[src/rtl/sprite_anim_if.sv]
// sprite_anim_if: button/hit inputs and sprite state outputs of one player's animation sequencer
interface sprite_anim_if;
  logic frame_tick;
  logic btn_fwd;
  logic btn_back;
  logic btn_atk;
  logic btn_dir;
  logic btn_block;
  logic hit_in;
  logic [3:0] currentstate;
  logic [9:0] posx;
  logic attack_active;
  logic hit_blocked;
  logic busy;
  modport master (
    output frame_tick, btn_fwd, btn_back, btn_atk, btn_dir, btn_block, hit_in,
    input currentstate, posx, attack_active, hit_blocked, busy
  );
  modport slave (
    input frame_tick, btn_fwd, btn_back, btn_atk, btn_dir, btn_block, hit_in,
    output currentstate, posx, attack_active, hit_blocked, busy
  );
endinterface

[src/rtl/sprite_anim_ctrl.sv]
// sprite_anim_ctrl: per-player sprite state sequencer; define ANIM_CANCEL_EN to let attack/dir buttons cancel pull phases
module sprite_anim_ctrl #(
  parameter int INIT_X      = 100,
  parameter int X_MIN       = 0,
  parameter int X_MAX       = 490,
  parameter int WALK_STEP   = 3,
  parameter bit FACE_LEFT   = 1'b0,
  parameter int ATK_START_F = 5,
  parameter int ATK_END_F   = 3,
  parameter int ATK_PULL_F  = 4,
  parameter int DIR_START_F = 4,
  parameter int DIR_END_F   = 3,
  parameter int DIR_PULL_F  = 5,
  parameter int HIT_F       = 12
) (
  input logic clk,
  input logic rst,
  sprite_anim_if.slave s
);
  typedef enum logic [3:0] {
    IDLE, WALK, WALKBACK, ATK_S, ATK_E, ATK_P, DIR_S, DIR_E, DIR_P, GOTHIT, BLOCK
  } state_t;
  state_t st, ns;
  logic [3:0] cnt, ncnt;
  logic [9:0] x, nx;
  logic [10:0] x_up, x_dn;
  logic hit_pending, fwd, aa, hb, bz;
  always_comb begin
    x_up = {1'b0, x} + 11'(WALK_STEP);
    x_dn = {1'b0, x} - 11'(WALK_STEP);
    fwd = (st == WALK) ^ FACE_LEFT;
    nx = x;
    if (st == WALK || st == WALKBACK)
      nx = fwd ? (x_up > 11'(X_MAX) ? 10'(X_MAX) : x_up[9:0])
               : ({1'b0, x} < 11'(X_MIN) + 11'(WALK_STEP) ? 10'(X_MIN) : x_dn[9:0]);
    ns = st;
    ncnt = cnt - 4'd1;
    if (hit_pending) begin
      ns = GOTHIT;
      ncnt = 4'(HIT_F);
    end else if (st == IDLE || st == WALK || st == WALKBACK || st == BLOCK) begin
      ns = s.btn_block ? BLOCK : s.btn_dir ? DIR_S : s.btn_atk ? ATK_S :
           (s.btn_fwd ^ s.btn_back) ? (s.btn_fwd ? WALK : WALKBACK) : IDLE;
      ncnt = s.btn_dir ? 4'(DIR_START_F) : 4'(ATK_START_F);
`ifdef ANIM_CANCEL_EN
    end else if ((st == ATK_P || st == DIR_P) && (s.btn_dir || s.btn_atk)) begin
      ns = s.btn_dir ? DIR_S : ATK_S;
      ncnt = s.btn_dir ? 4'(DIR_START_F) : 4'(ATK_START_F);
`endif
    end else if (cnt == 4'd1) begin
      ns = st == ATK_S ? ATK_E : st == ATK_E ? ATK_P : st == DIR_S ? DIR_E : st == DIR_E ? DIR_P : IDLE;
      ncnt = ns == ATK_E ? 4'(ATK_END_F) : ns == ATK_P ? 4'(ATK_PULL_F) :
             ns == DIR_E ? 4'(DIR_END_F) : 4'(DIR_PULL_F);
    end
  end
  // a pending hit always wins the next tick, so any tick consumes it
  always_ff @(posedge clk or posedge rst)
    if (rst) begin
      st <= IDLE;
      cnt <= '0;
      x <= 10'(INIT_X);
      hit_pending <= 1'b0;
      aa <= 1'b0;
      hb <= 1'b0;
      bz <= 1'b0;
    end else begin
      hb <= s.hit_in && st == BLOCK;
      hit_pending <= (s.hit_in && st != BLOCK) || (hit_pending && !s.frame_tick);
      if (s.frame_tick) begin
        st <= ns;
        cnt <= ncnt;
        x <= nx;
        aa <= ns == ATK_E || ns == DIR_E;
        bz <= ns >= ATK_S && ns <= GOTHIT;
      end
    end
  assign s.currentstate = st;
  assign s.posx = x;
  assign s.attack_active = aa;
  assign s.hit_blocked = hb;
  assign s.busy = bz;
endmodule

[src/flat_wrapper.sv]
// flat-port wrapper written by rule: the top's interface ports become plain ports
module sprite_anim_ctrl_flat 
#(
  parameter int INIT_X      = 100,
  parameter int X_MIN       = 0,
  parameter int X_MAX       = 490,
  parameter int WALK_STEP   = 3,
  parameter bit FACE_LEFT   = 1'b0,
  parameter int ATK_START_F = 5,
  parameter int ATK_END_F   = 3,
  parameter int ATK_PULL_F  = 4,
  parameter int DIR_START_F = 4,
  parameter int DIR_END_F   = 3,
  parameter int DIR_PULL_F  = 5,
  parameter int HIT_F       = 12
)
  (clk, rst, s_frame_tick, s_btn_fwd, s_btn_back, s_btn_atk, s_btn_dir, s_btn_block, s_hit_in, s_currentstate, s_posx, s_attack_active, s_hit_blocked, s_busy);
  sprite_anim_if s_i ();
  input logic clk;
  input logic rst;
  input wire logic [$bits(s_i.frame_tick)-1:0] s_frame_tick;
  input wire logic [$bits(s_i.btn_fwd)-1:0] s_btn_fwd;
  input wire logic [$bits(s_i.btn_back)-1:0] s_btn_back;
  input wire logic [$bits(s_i.btn_atk)-1:0] s_btn_atk;
  input wire logic [$bits(s_i.btn_dir)-1:0] s_btn_dir;
  input wire logic [$bits(s_i.btn_block)-1:0] s_btn_block;
  input wire logic [$bits(s_i.hit_in)-1:0] s_hit_in;
  output wire logic [$bits(s_i.currentstate)-1:0] s_currentstate;
  output wire logic [$bits(s_i.posx)-1:0] s_posx;
  output wire logic [$bits(s_i.attack_active)-1:0] s_attack_active;
  output wire logic [$bits(s_i.hit_blocked)-1:0] s_hit_blocked;
  output wire logic [$bits(s_i.busy)-1:0] s_busy;
  assign s_i.frame_tick = s_frame_tick;
  assign s_i.btn_fwd = s_btn_fwd;
  assign s_i.btn_back = s_btn_back;
  assign s_i.btn_atk = s_btn_atk;
  assign s_i.btn_dir = s_btn_dir;
  assign s_i.btn_block = s_btn_block;
  assign s_i.hit_in = s_hit_in;
  assign s_currentstate = s_i.currentstate;
  assign s_posx = s_i.posx;
  assign s_attack_active = s_i.attack_active;
  assign s_hit_blocked = s_i.hit_blocked;
  assign s_busy = s_i.busy;
  sprite_anim_ctrl #(.INIT_X(INIT_X), .X_MIN(X_MIN), .X_MAX(X_MAX), .WALK_STEP(WALK_STEP), .FACE_LEFT(FACE_LEFT), .ATK_START_F(ATK_START_F), .ATK_END_F(ATK_END_F), .ATK_PULL_F(ATK_PULL_F), .DIR_START_F(DIR_START_F), .DIR_END_F(DIR_END_F), .DIR_PULL_F(DIR_PULL_F), .HIT_F(HIT_F)) u_core (.clk(clk), .rst(rst), .s(s_i));
endmodule
[config.mk]
export PLATFORM = asap7
export DESIGN_NAME = sprite_anim_ctrl_flat
export DESIGN_NICKNAME = d
export VERILOG_FILES = /design/src/rtl/sprite_anim_if.sv /design/src/rtl/sprite_anim_ctrl.sv /design/src/flat_wrapper.sv
export SDC_FILE = /design/constraint.sdc
export NUM_CORES = 1
export LEC_CHECK = 0
export ABC_AREA = 1
export BUFFER_PORTS_ARGS = -buffer_cell BUFx2_ASAP7_75t_R
export CORE_MARGIN = 1
export CORE_UTILIZATION = 45
export CORNER = TC
export DETAILED_ROUTE_END_ITERATION = 12
export GPL_TIMING_DRIVEN = 0
export PLACE_DENSITY = 0.66
export SLEW_MARGIN = 15
export SYNTH_ARGS = -nofsm -noshare
export SYNTH_HDL_FRONTEND = slang
export SYNTH_SLANG_ARGS = --single-unit
[constraint.sdc]
# times in ps, capacitances in fF
create_clock -name clk -period 250 [get_ports clk]
set_clock_uncertainty 10 [all_clocks]
set_input_delay 0 -clock clk [delete_from_list [all_inputs] [get_ports clk]]
set_output_delay 0 -clock clk [all_outputs]
set_load 0.5 [all_outputs]
## After elaboration in Yosys (flattened, before gate mapping)

Index checks and enable logic that the tools add are counted.

| storage, ports and cells | value |
|---|---|
| register bits after elaboration | 22 |
| input port bits | 9 |
| output and inout bits | 17 |

| operators by class | value |
|---|---|
| add/subtract/negate cells | 3 |
| magnitude comparators | 4 |
| equality and inequality tests | 14 |
| muxes and demuxes | 22 |
| bitwise gates (word level) | 1 |
| reductions and logical operators | 13 |

Operators with widths:

| cell | number |
|---|---|
| $mux 4 | 16 |
| $eq 4x3->1 const B | 8 |
| $mux 10 | 3 |
| $add 10x2->11 const B | 1 |
| $gt 11x9->1 const B | 1 |
| $lt 10x2->1 const B | 1 |
| $sub 10x2->10 const B | 1 |
| $eq 4x1->1 const B | 2 |
| $eq 4x2->1 const B | 2 |
| $logic_or 1x1->1 | 6 |
| $eq 4x4->1 const B | 1 |
| $ge 4x2->1 const B | 1 |
| $le 4x4->1 const B | 1 |
| $logic_and 1x1->1 | 4 |
| $logic_not 4->1 | 1 |
| $ne 4x4->1 const B | 1 |
| $sub 4x1->4 const B | 1 |
| $mux 3 | 1 |
| $mux 2 | 1 |
| $reduce_and 2->1 | 1 |
| $logic_not 1->1 | 1 |
| $mux 1 | 1 |
| $xor 1x1->1 | 1 |

## Longest topological paths before layout

Gate-level depths: netlist (run 1).

| logic depth | value |
|---|---|
| depth after elaboration | 12 |
| mapped depth | 10 |
| depth with buffers taken out | 9 |

## Worst setup path after synthesis (run 1)

Ideal clock, no wire load.

| timing | value |
|---|---|
| kind | register to register |
| start point | register u_core.st[0] (netlist: u_core.s.currentstate[0]) |
| end point | register u_core.aa (netlist: u_core.s.attack_active) |
| data arrival time | 242.3 ps |
| path slack | -26.2 ps |
| cell stages (with the launch flop) | 8 |
| buffers on the path | 0 |
| clock period less this slack | 276.2 ps |
| path through | DFFASRHQNx1 NOR2x1 NOR2x2 NOR2x2 OAI21x1 NOR2x2 XOR2x1 OAI21x1 |

| on the way | value |
|---|---|
| word-level cells in the longest chain between the ends | 10 |

Ends and longest elaborated chain:

| element | RTL line | source |
|---|---|---|
| from (decl) | sprite_anim_ctrl.sv:23 | `state_t st, ns;` |
| from (signal assigned) | sprite_anim_ctrl.sv:70 | `st <= ns;` |
| $eq 4x3->1 | sprite_anim_ctrl.sv:51 | `ns = st == ATK_S ? ATK_E : st == ATK_E ? ATK_P : st == DIR_S ? DIR_E : st == DIR_E ? DIR_P : IDLE;` |
| $mux 4 (4 in a row) | sprite_anim_ctrl.sv:51 |  |
| $mux 4 | sprite_anim_ctrl.sv:50 | `end else if (cnt == 4'd1) begin` |
| $mux 4 * | sprite_anim_ctrl.sv:41 | `end else if (st == IDLE \|\| st == WALK \|\| st == WALKBACK \|\| st == BLOCK) begin` |
| $mux 4 * | sprite_anim_ctrl.sv:38 | `if (hit_pending) begin` |
| $eq 4x3->1 | sprite_anim_ctrl.sv:73 | `aa <= ns == ATK_E \|\| ns == DIR_E;` |
| $logic_or 1x1->1 * | sprite_anim_ctrl.sv:73 |  |
| to (signal assigned) | sprite_anim_ctrl.sv:63 | `aa <= 1'b0;` |
| to (signal assigned) | sprite_anim_ctrl.sv:73 |  |
| to (decl) | sprite_anim_ctrl.sv:27 | `logic hit_pending, fwd, aa, hb, bz;` |

Mark *: on every way between the ends. The rest lies on a longest branch, timed or not.
A chain may end at the register's enable or synchronous reset.

## Worst setup path in the final report (run 1)

| timing | value |
|---|---|
| start point | register u_core.st[2] (netlist: u_core.s.currentstate[2]) |
| end point | register u_core.aa (netlist: u_core.s.attack_active) |

The elaborated chain is that of the path after synthesis.

==> metrics.md, run 1 <==
| Metric | Value |
|---|---|
| Largest net degree at the start of global routing | `23` |
| Synth warnings | `1` |
| Die W | `10.1 um` |
| Worst min path class | `in2reg` |
| Final setup vio count | `17` |
| WL M3 | `318 um` |
| Final Hold Fails | `0` |
| Distinct cells, synth | `34` |
| GRT Util Overall | `7.67%` |
| Syn Area/Cell | `0.124 um2` |
| Clock share of power | `9.5%` |
| Pins Over Slew Limit | `0` |
| H-tree depth | `1` |
| Worst VDD drop | `3.28 mV` |
| Pre-antenna DRT Iters | `4` |
| ANT nets after route | `0` |
| CP Buf/Inv Count | `1` |
| Synthesis-to-layout area growth | `33.4%` |
| Pwr/cell area | `13200 nW/um2` |
| RSZ-0062 raised after global routing | `true` |
| Root Buffer | `BUFx2` |
| Ant diodes | `0` |
| Nets | `347` |
| Die Footprint | `103 um2` |
| Setup CP Type | `reg2reg` |
| Share of cells above drive strength 1 | `45.1%` |
| Clock Sinks | `22` |
| Routed via count | `2260` |
| Final worst slack | `-23.1 ps` |
| GRT overflow | `0` |
| Clk buf depth | `2` |
| Vias in the first global route | `2246` |
| Static Leak | `38.4 nW` |
| Worst path slowest cell | `DFFASRHQNx1` |
| Total chip power | `0.524 mW` |
| DP HPWL | `436 um` |
| Worst Setup End Kind | `flop` |
| Failing checks | `negative setup slack` |
| CP delay by family, top | `simple AND/OR/NAND/NOR gates` |
| I/O pin cnt | `26` |
| Register area share after synthesis | `28.0%` |
| Worst Path Max Fanout | `7` |
| Core Box Area | `63.4 um2` |
| Worst path max stage delay | `88 ps` |
| Worst setup SP type | `flop` |
| R2r worst-path depth | `9` |
| P_sw | `0.230 mW` |
| M4 WL | `46 um` |
| Num rows | `29` |
| Area post-placement | `34.4 um2` |
| Worst Path Arrival | `301 ps` |
| Gpl congestion | `0.542` |
| Top cell by count, worst path | `NOR2x2` |
| Flop pwr share | `23.1%` |
| Worst Hold Depth | `5` |
| Relative slew slack | `34.2%` |
| M2 WL | `220 um` |
| Yosys reg bits | `22` |
| CP Data Required Time | `278 ps` |
| Fraction of registers with async set/reset | `100%` |
| CTS tree | `done` |
| DP Worst Slack | `-41.8 ps` |
| Critical path, cell by cell | `BUFx3 > NAND2x2 > NOR2x2 > NOR2x2 > OAI21x1 > NOR2x2 > AND2x4 > NAND2x2 > OAI21x1` |
| Max Fclk | `3.66 GHz` |
| MaxCap Viol Count | `0` |
| DR WL/cell | `1.51 um` |
| Final min period | `273 ps` |
| Drt first-iter violations | `47` |
| Final Util | `62.6%` |
| Top sig layer | `M5` |
| First-pass GRT wire length | `1.00 mm` |
| Commonest cells after routing, fill and taps aside | `BUFx2 (42), BUFx3 (31), NOR2x1 (28), INVx1 (25)` |
| Die H | `10.1 um` |
| Internal Power | `0.294 mW` |
| Overall routed net length | `598 um` |
| WP depth | `9` |
| Tcrit/Tclk final | `109%` |
| Syn Std Cell Area | `29.8 um2` |
| Status | `finished, violations left` |
| Combinational Power Share | `67.4%` |
| Gate Count Post-Synth | `241` |
| # DRC | `0` |
| Total negative slack | `-225 ps` |
| Worst slew pin tran | `211 ps` |
| PortBufs | `24` |
| Commonest non-fill, non-tap cell in the layout | `BUFx2` |
| CTS clk-pin slew, worst paths | `45 ps` |
| Top FF cell, synth | `DFFASRHQNx1` |
| Final instance area | `39.7 um2` |
| Clock Latency Late Sink | `51 ps` |
| Initial Utilization | `47.0%` |
| Num CTS Buffers | `3` |
| Via density | `5.72` |
| Switch share | `43.9%` |
==> layer usage <==
metal,vias to the layer above,GRT usage [%]
M3,82,16.7
M1,930,-
M6,0,0
M5,0,1.69
M7,-,0
M2,1236,16.3
M4,12,2.07
==> logic make-up after synthesis <==
group,count (synthesis),share of synthesized area (%)
DFF,22,28.0
xor gates and xnor gates,8,4.36
other,1,0.147
AOI/OAI and AO/OA,66,24.6
and+or+nand+nor,98,33.2
buffers and inverters,46,9.69
==> Yosys cell counts, types with 6 or more instances <==
library cell | number | share of area [%]
DFFASRHQNx1 | 22 | 28
OA21x2 | 7 | 2.4
AND2x2 | 11 | 3.2
AOI21x1 | 20 | 7.8
OAI21x1 | 19 | 7.4
NOR2x1 | 32 | 9.4
NAND2x1 | 26 | 7.6
AND3x1 | 6 | 1.8
INVx1 | 26 | 3.8
NAND2x2 | 7 | 3.4
XOR2x2 | 6 | 3.2
AO21x1 | 12 | 3.5
NOR2x2 | 8 | 3.9
INVx2 | 6 | 1.2
==> flip-flops by register name (all words and copies together) (netlist names) <==
signal and flops:
u_core.s.busy 1, u_core.s.currentstate 4, u_core.cnt 4, u_core.s.attack_active 1
u_core.s.posx 10, u_core.s.hit_blocked 1, u_core.hit_pending 1
==> through the flow <==
step | instances | hold slack [ps]
6_report | 395 | 2.07
5_1_grt | 395 | 0.186
4_1_cts | 394 | 1.21
3_5_place_dp | 344 | 13.3
3_3_place_gp | 344 | 13.7
2_1_floorplan | 262 | -6.96
==> power by group through the flow <==
stage          Combinational, mW  Sequential [mW]  Clock (mW)
2_1_floorplan              0.231            0.127           0
3_3_place_gp               0.268            0.129           0
3_5_place_dp               0.269            0.129           0
4_1_cts                    0.344            0.121      0.0501
5_1_grt                    0.369            0.123      0.0532
6_report                   0.353            0.121      0.0498
==> tightest hold or removal path: stages <==
cell and delay, ps:
BUFx2 15, BUFx2 17, BUFx2 17, BUFx2 18
AO22x1 19
==> cell type report <==
type / count / area (um2)
Tap cell: 58 / 1.69
Multi-Input combinational cell: 172 / 19.3
Clock buffer: 3 / 0.219
Tie cell: 22 / 0.962
Inverter: 37 / 2.03
Timing Repair Buffer: 71 / 6.09
Sequential cell: 22 / 8.34
Buffer: 9 / 1.04
Clock inverter: 1 / 0.0729
Fill cell: 378 / 23.7
==> path summary, 6_finish.rpt <==
check | slack (ps) | end | start
hold reg to reg | 52 | u_core.s.posx[9] | u_core.s.posx[9]
hold / removal | 2 | u_core.hit_pending | s_hit_in
setup / recovery | -23 | u_core.s.attack_active | u_core.s.currentstate[2]
min in group asynchronous | 2 | u_core.s.attack_active | rst
max in group asynchronous | 142 | u_core.s.posx[2] | rst
setup reg to reg | -23 | u_core.s.attack_active | u_core.s.currentstate[2]
==> what timing repair did <==
action	4_1_cts	5_1_grt
pin swaps	15	7
resized for setup	9	5
hold buffers	12	0
endpoints found under the hold margin	29	0
endpoints found under the setup margin	20	18
setup buffers	34	1
No activity file was read; power rests on OpenSTA's default activity.
==> run 2, diff against run 1 <==
--- a/config.mk
+++ b/config.mk
@@ -5,14 +5,13 @@
 export SDC_FILE = /design/constraint.sdc
 export NUM_CORES = 1
 export LEC_CHECK = 0
-export ABC_AREA = 1
 export BUFFER_PORTS_ARGS = -buffer_cell BUFx2_ASAP7_75t_R
 export CORE_MARGIN = 1
 export CORE_UTILIZATION = 45
 export CORNER = TC
 export DETAILED_ROUTE_END_ITERATION = 12
 export GPL_TIMING_DRIVEN = 0
-export PLACE_DENSITY = 0.66
+export PLACE_DENSITY = 0.78
 export SLEW_MARGIN = 15
 export SYNTH_ARGS = -nofsm -noshare
 export SYNTH_HDL_FRONTEND = slang
==> constraint.sdc (replaced) <==
# times in ps, capacitances in fF
create_clock -name clk -period 336 [get_ports clk]
set_clock_uncertainty 10 [all_clocks]
set_input_delay 0 -clock clk [delete_from_list [all_inputs] [get_ports clk]]
set_output_delay 0 -clock clk [all_outputs]
set_load 0.5 [all_outputs]
==> run 2 against run 1 <==
Against the previous run: the run now ends clean; final cell count down 18%; synthesized cell count down 13%; global-route usage down 0.29 points; highest routed layer unchanged; hold slack about the same.
==> metrics.md, run 2 <==
| Metric | Value |
|---|---|
| Worst setup SP type | `flop` |
| Initial Utilization | `45.7% (-1.2 points)` |
| CTS clk-pin slew, worst paths | `43 ps (-2 ps)` |
| Cell with the most instances after synthesis | `INVx1` |
| Routed via count | `2161 (-4.4%)` |
| Num rows | `28 (-3.4%)` |
| Final worst slack | `4.36 ps (+27.5 ps)` |
| CTS resizes | `0 (-9)` |
| I/O pin cnt | `26 (unchanged)` |
| Worst VDD drop | `1.48 mV (-55%)` |
| Vias in the first global route | `2041 (-9.1%)` |
| Tcrit/Tclk final | `98.7% (-11 points)` |
| R2R setup slack | `4 ps (+28 ps)` |
| GRT Util Overall | `7.38% (-0.29 points)` |
| Worst Path Max Fanout | `9 (+2)` |
| Most frequent cells after synthesis | `INVx1 (29), AO21x1 (22), DFFASRHQNx1 (22)` |
| Die H | `9.65 um (-4.8%)` |
| H-tree depth | `1 (unchanged)` |
| Fraction of registers with async set/reset | `100% (unchanged)` |
| Yosys reg bits | `22 (unchanged)` |
| CP Data Required Time | `363 ps (+85 ps)` |
| Share of cells above drive strength 1 | `36.9% (-8.2 points)` |
| Top FF cell, synth | `DFFASRHQNx1` |
| Pre-antenna DRT Iters | `3 (-1)` |
| Max reg flops | `10 (unchanged)` |
| Worst Path Arrival | `359 ps (+58 ps)` |
| Nets | `278 (-20%)` |
| Total negative slack | `0 ps (+225 ps)` |
| Num CTS Buffers | `3 (unchanged)` |
| Worst min path class | `in2async` |
| Status | `completed` |
| Via density | `6.67 (+17%)` |
| Synthesis-to-layout area growth | `20.2%` |
| Die W | `9.65 um (-4.8%)` |
| DR WL/cell | `1.65 um (+9.1%)` |
| CTS tree | `done` |
| R2r worst-path depth | `6 (-3)` |
| Clk buf depth | `2 (unchanged)` |
| Die Footprint | `93.1 um2 (-9.4%)` |
| Drt first-iter violations | `33 (-30%)` |
| Synth area leader | `DFFASRHQNx1` |
| Top-area cell type share of the netlist area | `31.7% (+3.7 points)` |
| Setup CP Type | `reg2reg` |
| Total chip power | `0.181 mW (-65%)` |
| Post-synthesis adder-cell area fraction | `0% (unchanged)` |
| Final instance count without filler cells | `324 (-18%)` |
| Static Leak | `27.6 nW (-28%)` |
| Root Buffer | `BUFx2` |
| Pwr/cell area | `5710 nW/um2 (-57%)` |
| Gpl congestion | `0.534 (-1.4%)` |
| RSZ-0062 raised after global routing | `false` |
| GRT overflow | `0 (unchanged)` |
| Final setup vio count | `0 (-17)` |
| # DRC | `0 (unchanged)` |
| Compound-Gate Fraction of Synth Area | `31.0% (+6.3 points)` |
| Cells after DPL | `311 (-9.6%)` |
| Relative slew slack | `36.1% (+1.9 points)` |
| DP Worst Slack | `10.6 ps (+52.4 ps)` |
| DP HPWL | `401 um (-8.0%)` |
| Worst slew pin tran | `204 ps (-6.20 ps)` |
| Largest family of logic cells by synthesized area | `compound AO/OA/AOI/OAI gates` |
| MaxCap Viol Count | `0 (unchanged)` |
| ANT nets after route | `0 (unchanged)` |
| Reg-to-reg endpoint | `u_core.s.posx[2]` |
| Reg2reg start | `u_core.s.posx[2]` |
| Final Hold Fails | `0 (unchanged)` |
| Simple-gate area share of the yosys netlist | `25.1% (-8.1 points)` |
| Overall routed net length | `535 um (-11%)` |
| Largest net degree at the start of global routing | `23 (unchanged)` |
| Post-synthesis xor/xnor area fraction | `2.44% (-1.9 points)` |
| Synth warnings | `1 (unchanged)` |
| Ant diodes | `0 (unchanged)` |
| First-pass GRT wire length | `885 um (-12%)` |
| Register area share after synthesis | `31.7% (+3.7 points)` |
| Final min period | `332 ps (+58.5 ps)` |
| Syn Std Cell Area | `26.3 um2 (-12%)` |
| Pins Over Slew Limit | `0 (unchanged)` |
| Core Box Area | `57.6 um2 (-9.2%)` |
| Worst Setup End Kind | `flop` |
| Commonest cells after routing, fill and taps aside | `BUFx2 (43), INVx1 (29), AO21x1 (22), DFFASRHQNx1 (22), TIEHIx1 (22)` |
| Gate Count Post-Synth | `209 (-13%)` |
| PortBufs | `25 (+4.2%)` |
| Syn Area/Cell | `0.126 um2 (+1.9%)` |
| Clock Sinks | `22 (unchanged)` |
| Commonest non-fill, non-tap cell in the layout | `BUFx2` |
| Max Fclk | `3.02 GHz (-18%)` |
| Most area-consuming cells after synthesis | `DFFASRHQNx1 (32%), AO21x1 (7.3%), OA21x2 (5.4%)` |
| Distinct cells, synth | `37 (+8.8%)` |
| Clock Latency Late Sink | `50 ps (about the same)` |
run 2: worst max-delay path, cell delays in order, from the launching register on:
cell and delay [ps]:
DFFASRHQNx1 89, OA211x2 60, AND5x2 41, AOI21x1 38, AO32x1 34, OR2x2 19
AO221x2 27
run 2: power by group:
part / switching [mW] / internal, mW
registers: 0.00620 / 0.0694
clock network: 0.0257 / 0.0106
logic: 0.0329 / 0.0361
total: 0.0648 / 0.116
run 2: worst max-delay path by stage:
stage	from	end	slack, ps	depth (start not counted)
2_1_floorplan	u_core.s.posx[2]	u_core.s.posx[2]	35	6
3_3_place_gp	u_core.s.posx[2]	u_core.s.posx[2]	14	6
3_5_place_dp	u_core.s.posx[2]	u_core.s.posx[2]	11	6
4_1_cts	u_core.s.posx[2]	u_core.s.posx[2]	8	6
5_1_grt	u_core.s.posx[2]	u_core.s.posx[2]	0.6	6
6_report	u_core.s.posx[2]	u_core.s.posx[2]	4	6
run 2: per-layer routing:
metal / up-vias / routed length, um / track usage (%) / share of wire (%)
M6: 0 / 0 / 0 / 0
M5: 0 / 5 / 1.23 / 0.93
M1: 842 / - / - / -
M2: 1207 / 200 / 16.0 / 37
M4: 10 / 43 / 2.00 / 8.0
M3: 102 / 286 / 16.2 / 53
M7: - / 0 / 0 / 0
run 2: kinds of logic after synthesis:
family | after synthesis
AO/OA/AOI/OAI | 72
AND/OR/NAND/NOR | 68
buffers and inverters | 42
flip-flops | 22
XOR/XNOR | 4
other | 1
run 2: per-stage QoR:
stage	hold WS [ps]	util (%)	instance area [um2]
2_1_floorplan	-2.61	-	27.3
3_3_place_gp	16.2	53.3	30.7
3_5_place_dp	16.9	53.3	30.7
4_1_cts	0.608	55.0	31.7
5_1_grt	3.41	55.0	31.7
6_report	2.06	55.0	31.7
run 2: final cells by class:
class,count,area [um2]
multi-input cells,144,15.4
inverters,30,1.33
repair buffers,34,2.48
plain buffers,12,1.22
tie cells,22,0.962
clock inverters,1,0.0729
well taps,56,1.63
fillers,346,25.9
flip-flops and latches,22,8.34
clock buffers,3,0.219
run 2: what timing repair did:
| item | in CTS | in global routing |
|---|---|---|
| endpoints found under the hold margin | 26 | 0 |
| setup buffers | 0 | 0 |
| hold buffers | 9 | 0 |
| setup endpoints to repair | 0 | 0 |
==> run 3, diff against run 2 <==
--- a/config.mk
+++ b/config.mk
@@ -9,6 +9,7 @@
 export CORE_MARGIN = 1
 export CORE_UTILIZATION = 45
 export CORNER = TC
+export CTS_BUF_LIST = BUFx4_ASAP7_75t_R BUFx8_ASAP7_75t_R
 export DETAILED_ROUTE_END_ITERATION = 12
 export GPL_TIMING_DRIVEN = 0
 export PLACE_DENSITY = 0.78
==> run 3 against run 2 <==
Against the previous run: cell area barely moved; the flow now finishes with violations (negative hold slack); critical path type unchanged; die area unchanged; hold slack lost 3.3 ps; sequential share of layout area hardly changed; non-clock buffer count shrank 1; final cell count shrank 0.31%; power up 3.9%; via count is 2.7% lower; critical path depth unchanged; clock power is 19% higher; combinational power hardly changed.
==> metrics.md, run 3 (synthesis gave the netlist of run 2 again) <==
| Metric | Value |
|---|---|
| Status | `finished, violations left` |
| Failing checks | `negative hold slack` |
| CTS tree | `done` |
| Die Footprint | `93.1 um2 (unchanged)` |
| Setup CP Type | `reg2reg` |
| DP HPWL | `401 um (unchanged)` |
| Largest net degree at the start of global routing | `23 (unchanged)` |
| Synthesis-to-layout area growth | `20.3% (about the same)` |
| Commonest cells after routing, fill and taps aside | `BUFx2 (39), INVx1 (29), AO21x1 (22), DFFASRHQNx1 (22), TIEHIx1 (22)` |
| Relative slew slack | `36.8% (+0.71 points)` |
| Drt first-iter violations | `30 (-9.1%)` |
| H-tree depth | `1 (unchanged)` |
| Num CTS Buffers | `3 (unchanged)` |
| Clock Sinks | `22 (unchanged)` |
| Tcrit/Tclk final | `97.5% (-1.2 points)` |
| CP Data Required Time | `366 ps (+2 ps)` |
| Total negative slack | `0 ps (unchanged)` |
| R2R setup slack | `8 ps (+4 ps)` |
| Pwr/cell area | `5930 nW/um2 (+3.8%)` |
| Die W | `9.65 um (unchanged)` |
| Worst VDD drop | `1.63 mV (+9.9%)` |
| Switch share | `34.4% (-1.5 points)` |
| Final setup vio count | `0 (unchanged)` |
| CTS clk-pin slew, worst paths | `26 ps (-16 ps)` |
| Worst Path Arrival | `357 ps (-2 ps)` |
| GRT overflow | `0 (unchanged)` |
| Worst setup path end | `u_core.s.posx[2]` |
| Final min period | `328 ps (-3.91 ps)` |
| Worst setup SP type | `flop` |
| Via density | `6.51 (-2.4%)` |
| Pins Over Slew Limit | `0 (unchanged)` |
| Worst slew pin tran | `202 ps (-2.26 ps)` |
| Final worst slack | `8.27 ps (+3.91 ps)` |
| Max Fclk | `3.05 GHz (+1.2%)` |
| Clock share of power | `22.9% (+2.9 points)` |
| Vias in the first global route | `2029 (-0.59%)` |
| Gpl congestion | `0.534 (unchanged)` |
| Worst Setup End Kind | `flop` |
| Reg2reg start | `u_core.s.posx[2]` |
| Clock Latency Late Sink | `54 ps (+4 ps)` |
| First-pass GRT wire length | `883 um (-0.23%)` |
| Root Buffer | `BUFx4` |
| Num rows | `28 (unchanged)` |
| Worst min path class | `in2async` |
| Final Hold Slack | `-1.25 ps (-3.32 ps)` |
| Initial Utilization | `45.7% (unchanged)` |
| GRT Util Overall | `7.36% (-0.016 points)` |
| I/O pin cnt | `26 (unchanged)` |
| Combinational Power Share | `36.7% (-1.5 points)` |
| ANT nets after route | `0 (unchanged)` |
| Max reg flops | `10 (unchanged)` |
| R2r worst-path depth | `6 (unchanged)` |
| Routed via count | `2102 (-2.7%)` |
| # DRC | `0 (unchanged)` |
| DR WL/cell | `1.65 um (-0.25%)` |
| RSZ-0062 raised after global routing | `false` |
| Clk buf depth | `2 (unchanged)` |
| Reg-to-reg endpoint | `u_core.s.posx[2]` |
| Overall routed net length | `532 um (-0.56%)` |
| Pre-antenna DRT Iters | `3 (unchanged)` |
| PortBufs | `25 (unchanged)` |
| Worst Path Max Fanout | `9 (unchanged)` |
| P_sw | `0.0645 mW (-0.44%)` |
| CTS resizes | `0 (unchanged)` |
| DP Worst Slack | `10.6 ps (unchanged)` |
| Core Box Area | `57.6 um2 (unchanged)` |
| Fill cells | `344 (-0.58%)` |
| Static Leak | `27.6 nW (about the same)` |
| Flop pwr share | `40.4% (-1.4 points)` |
| Hold-fix buffers at CTS | `8 (-1)` |
| Post-CTS setup repair buffer count | `0 (unchanged)` |
| Internal Power | `0.123 mW (+6.3%)` |
| MaxCap Viol Count | `0 (unchanged)` |
| Die H | `9.65 um (unchanged)` |
| Final Hold Fails | `9 (+9)` |
| Share of cells above drive strength 1 | `36.7% (-0.24 points)` |
| Critical Path Start | `u_core.s.posx[2]` |
| Nets | `277 (-0.36%)` |
| Commonest non-fill, non-tap cell in the layout | `BUFx2` |
| Ant diodes | `0 (unchanged)` |
[run 3: cell types whose count changed in the layout (fill, tap and decap cells not counted), sizes merged]
cell,change
BUF,-1
[run 3: worst max-delay path, cell delays in order (launching register included)]
cell	delay, ps
DFFASRHQNx1	85
OA211x2	60
AND5x2	41
AOI21x1	37
AO32x1	33
OR2x2	19
AO221x2	27
[run 3: through the flow]
step           total power, mW  utilization (%)  cell area, um2  cells
2_1_floorplan            0.133                -            27.3    230
3_3_place_gp             0.144             53.3            30.7    311
3_5_place_dp             0.145             53.3            30.7    311
4_1_cts                  0.189             55.0            31.7    323
5_1_grt                  0.195             55.0            31.7    323
6_report                 0.188             55.0            31.7    323
[run 3: how the worst min path moves through the flow]
stage	start	endpoint	slack [ps]	cells past startpoint
floorplan	s_hit_in	u_core.hit_pending	-3	1
global placement	s_hit_in	u_core.hit_pending	16	2
detailed placement	s_hit_in	u_core.hit_pending	17	2
CTS	s_btn_dir	u_core.cnt[0]	0.3	5
global route	s_btn_dir	u_core.cnt[0]	3	5
finish	rst	u_core.s.posx[7]	-1	3
[run 3: power by group through the flow]
stage	combinational (mW)	sequential, mW	clock, mW
after floorplan	0.0559	0.0769	0
after global placement	0.0668	0.0776	0
after detailed placement	0.0673	0.0779	0
after CTS	0.0691	0.0760	0.0441
after global routing	0.0726	0.0765	0.0455
final	0.0689	0.0759	0.0431
[run 3: final cells by class]
cell class	count	area [um2]	share of cell area, %
multi-input combinational	144	15.4	48.6
sequential	22	8.34	26.3
timing repair buffer	33	2.41	7.60
tap	56	1.63	5.16
inverter	30	1.33	4.19
buffer	12	1.22	3.87
tie	22	0.962	3.04
clock buffer	3	0.306	0.967
clock inverter	1	0.0729	0.230
[run 3: per-layer routing]
| metal | up-vias | global-route usage [%] | wire length, um |
|---|---|---|---|
| M7 | - | 0 | 0 |
| M6 | 0 | 0 | 0 |
| M5 | 0 | 1.23 | 5 |
| M4 | 10 | 2.00 | 48 |
| M3 | 107 | 16.1 | 282 |
| M2 | 1145 | 16.0 | 195 |
| M1 | 840 | - | - |
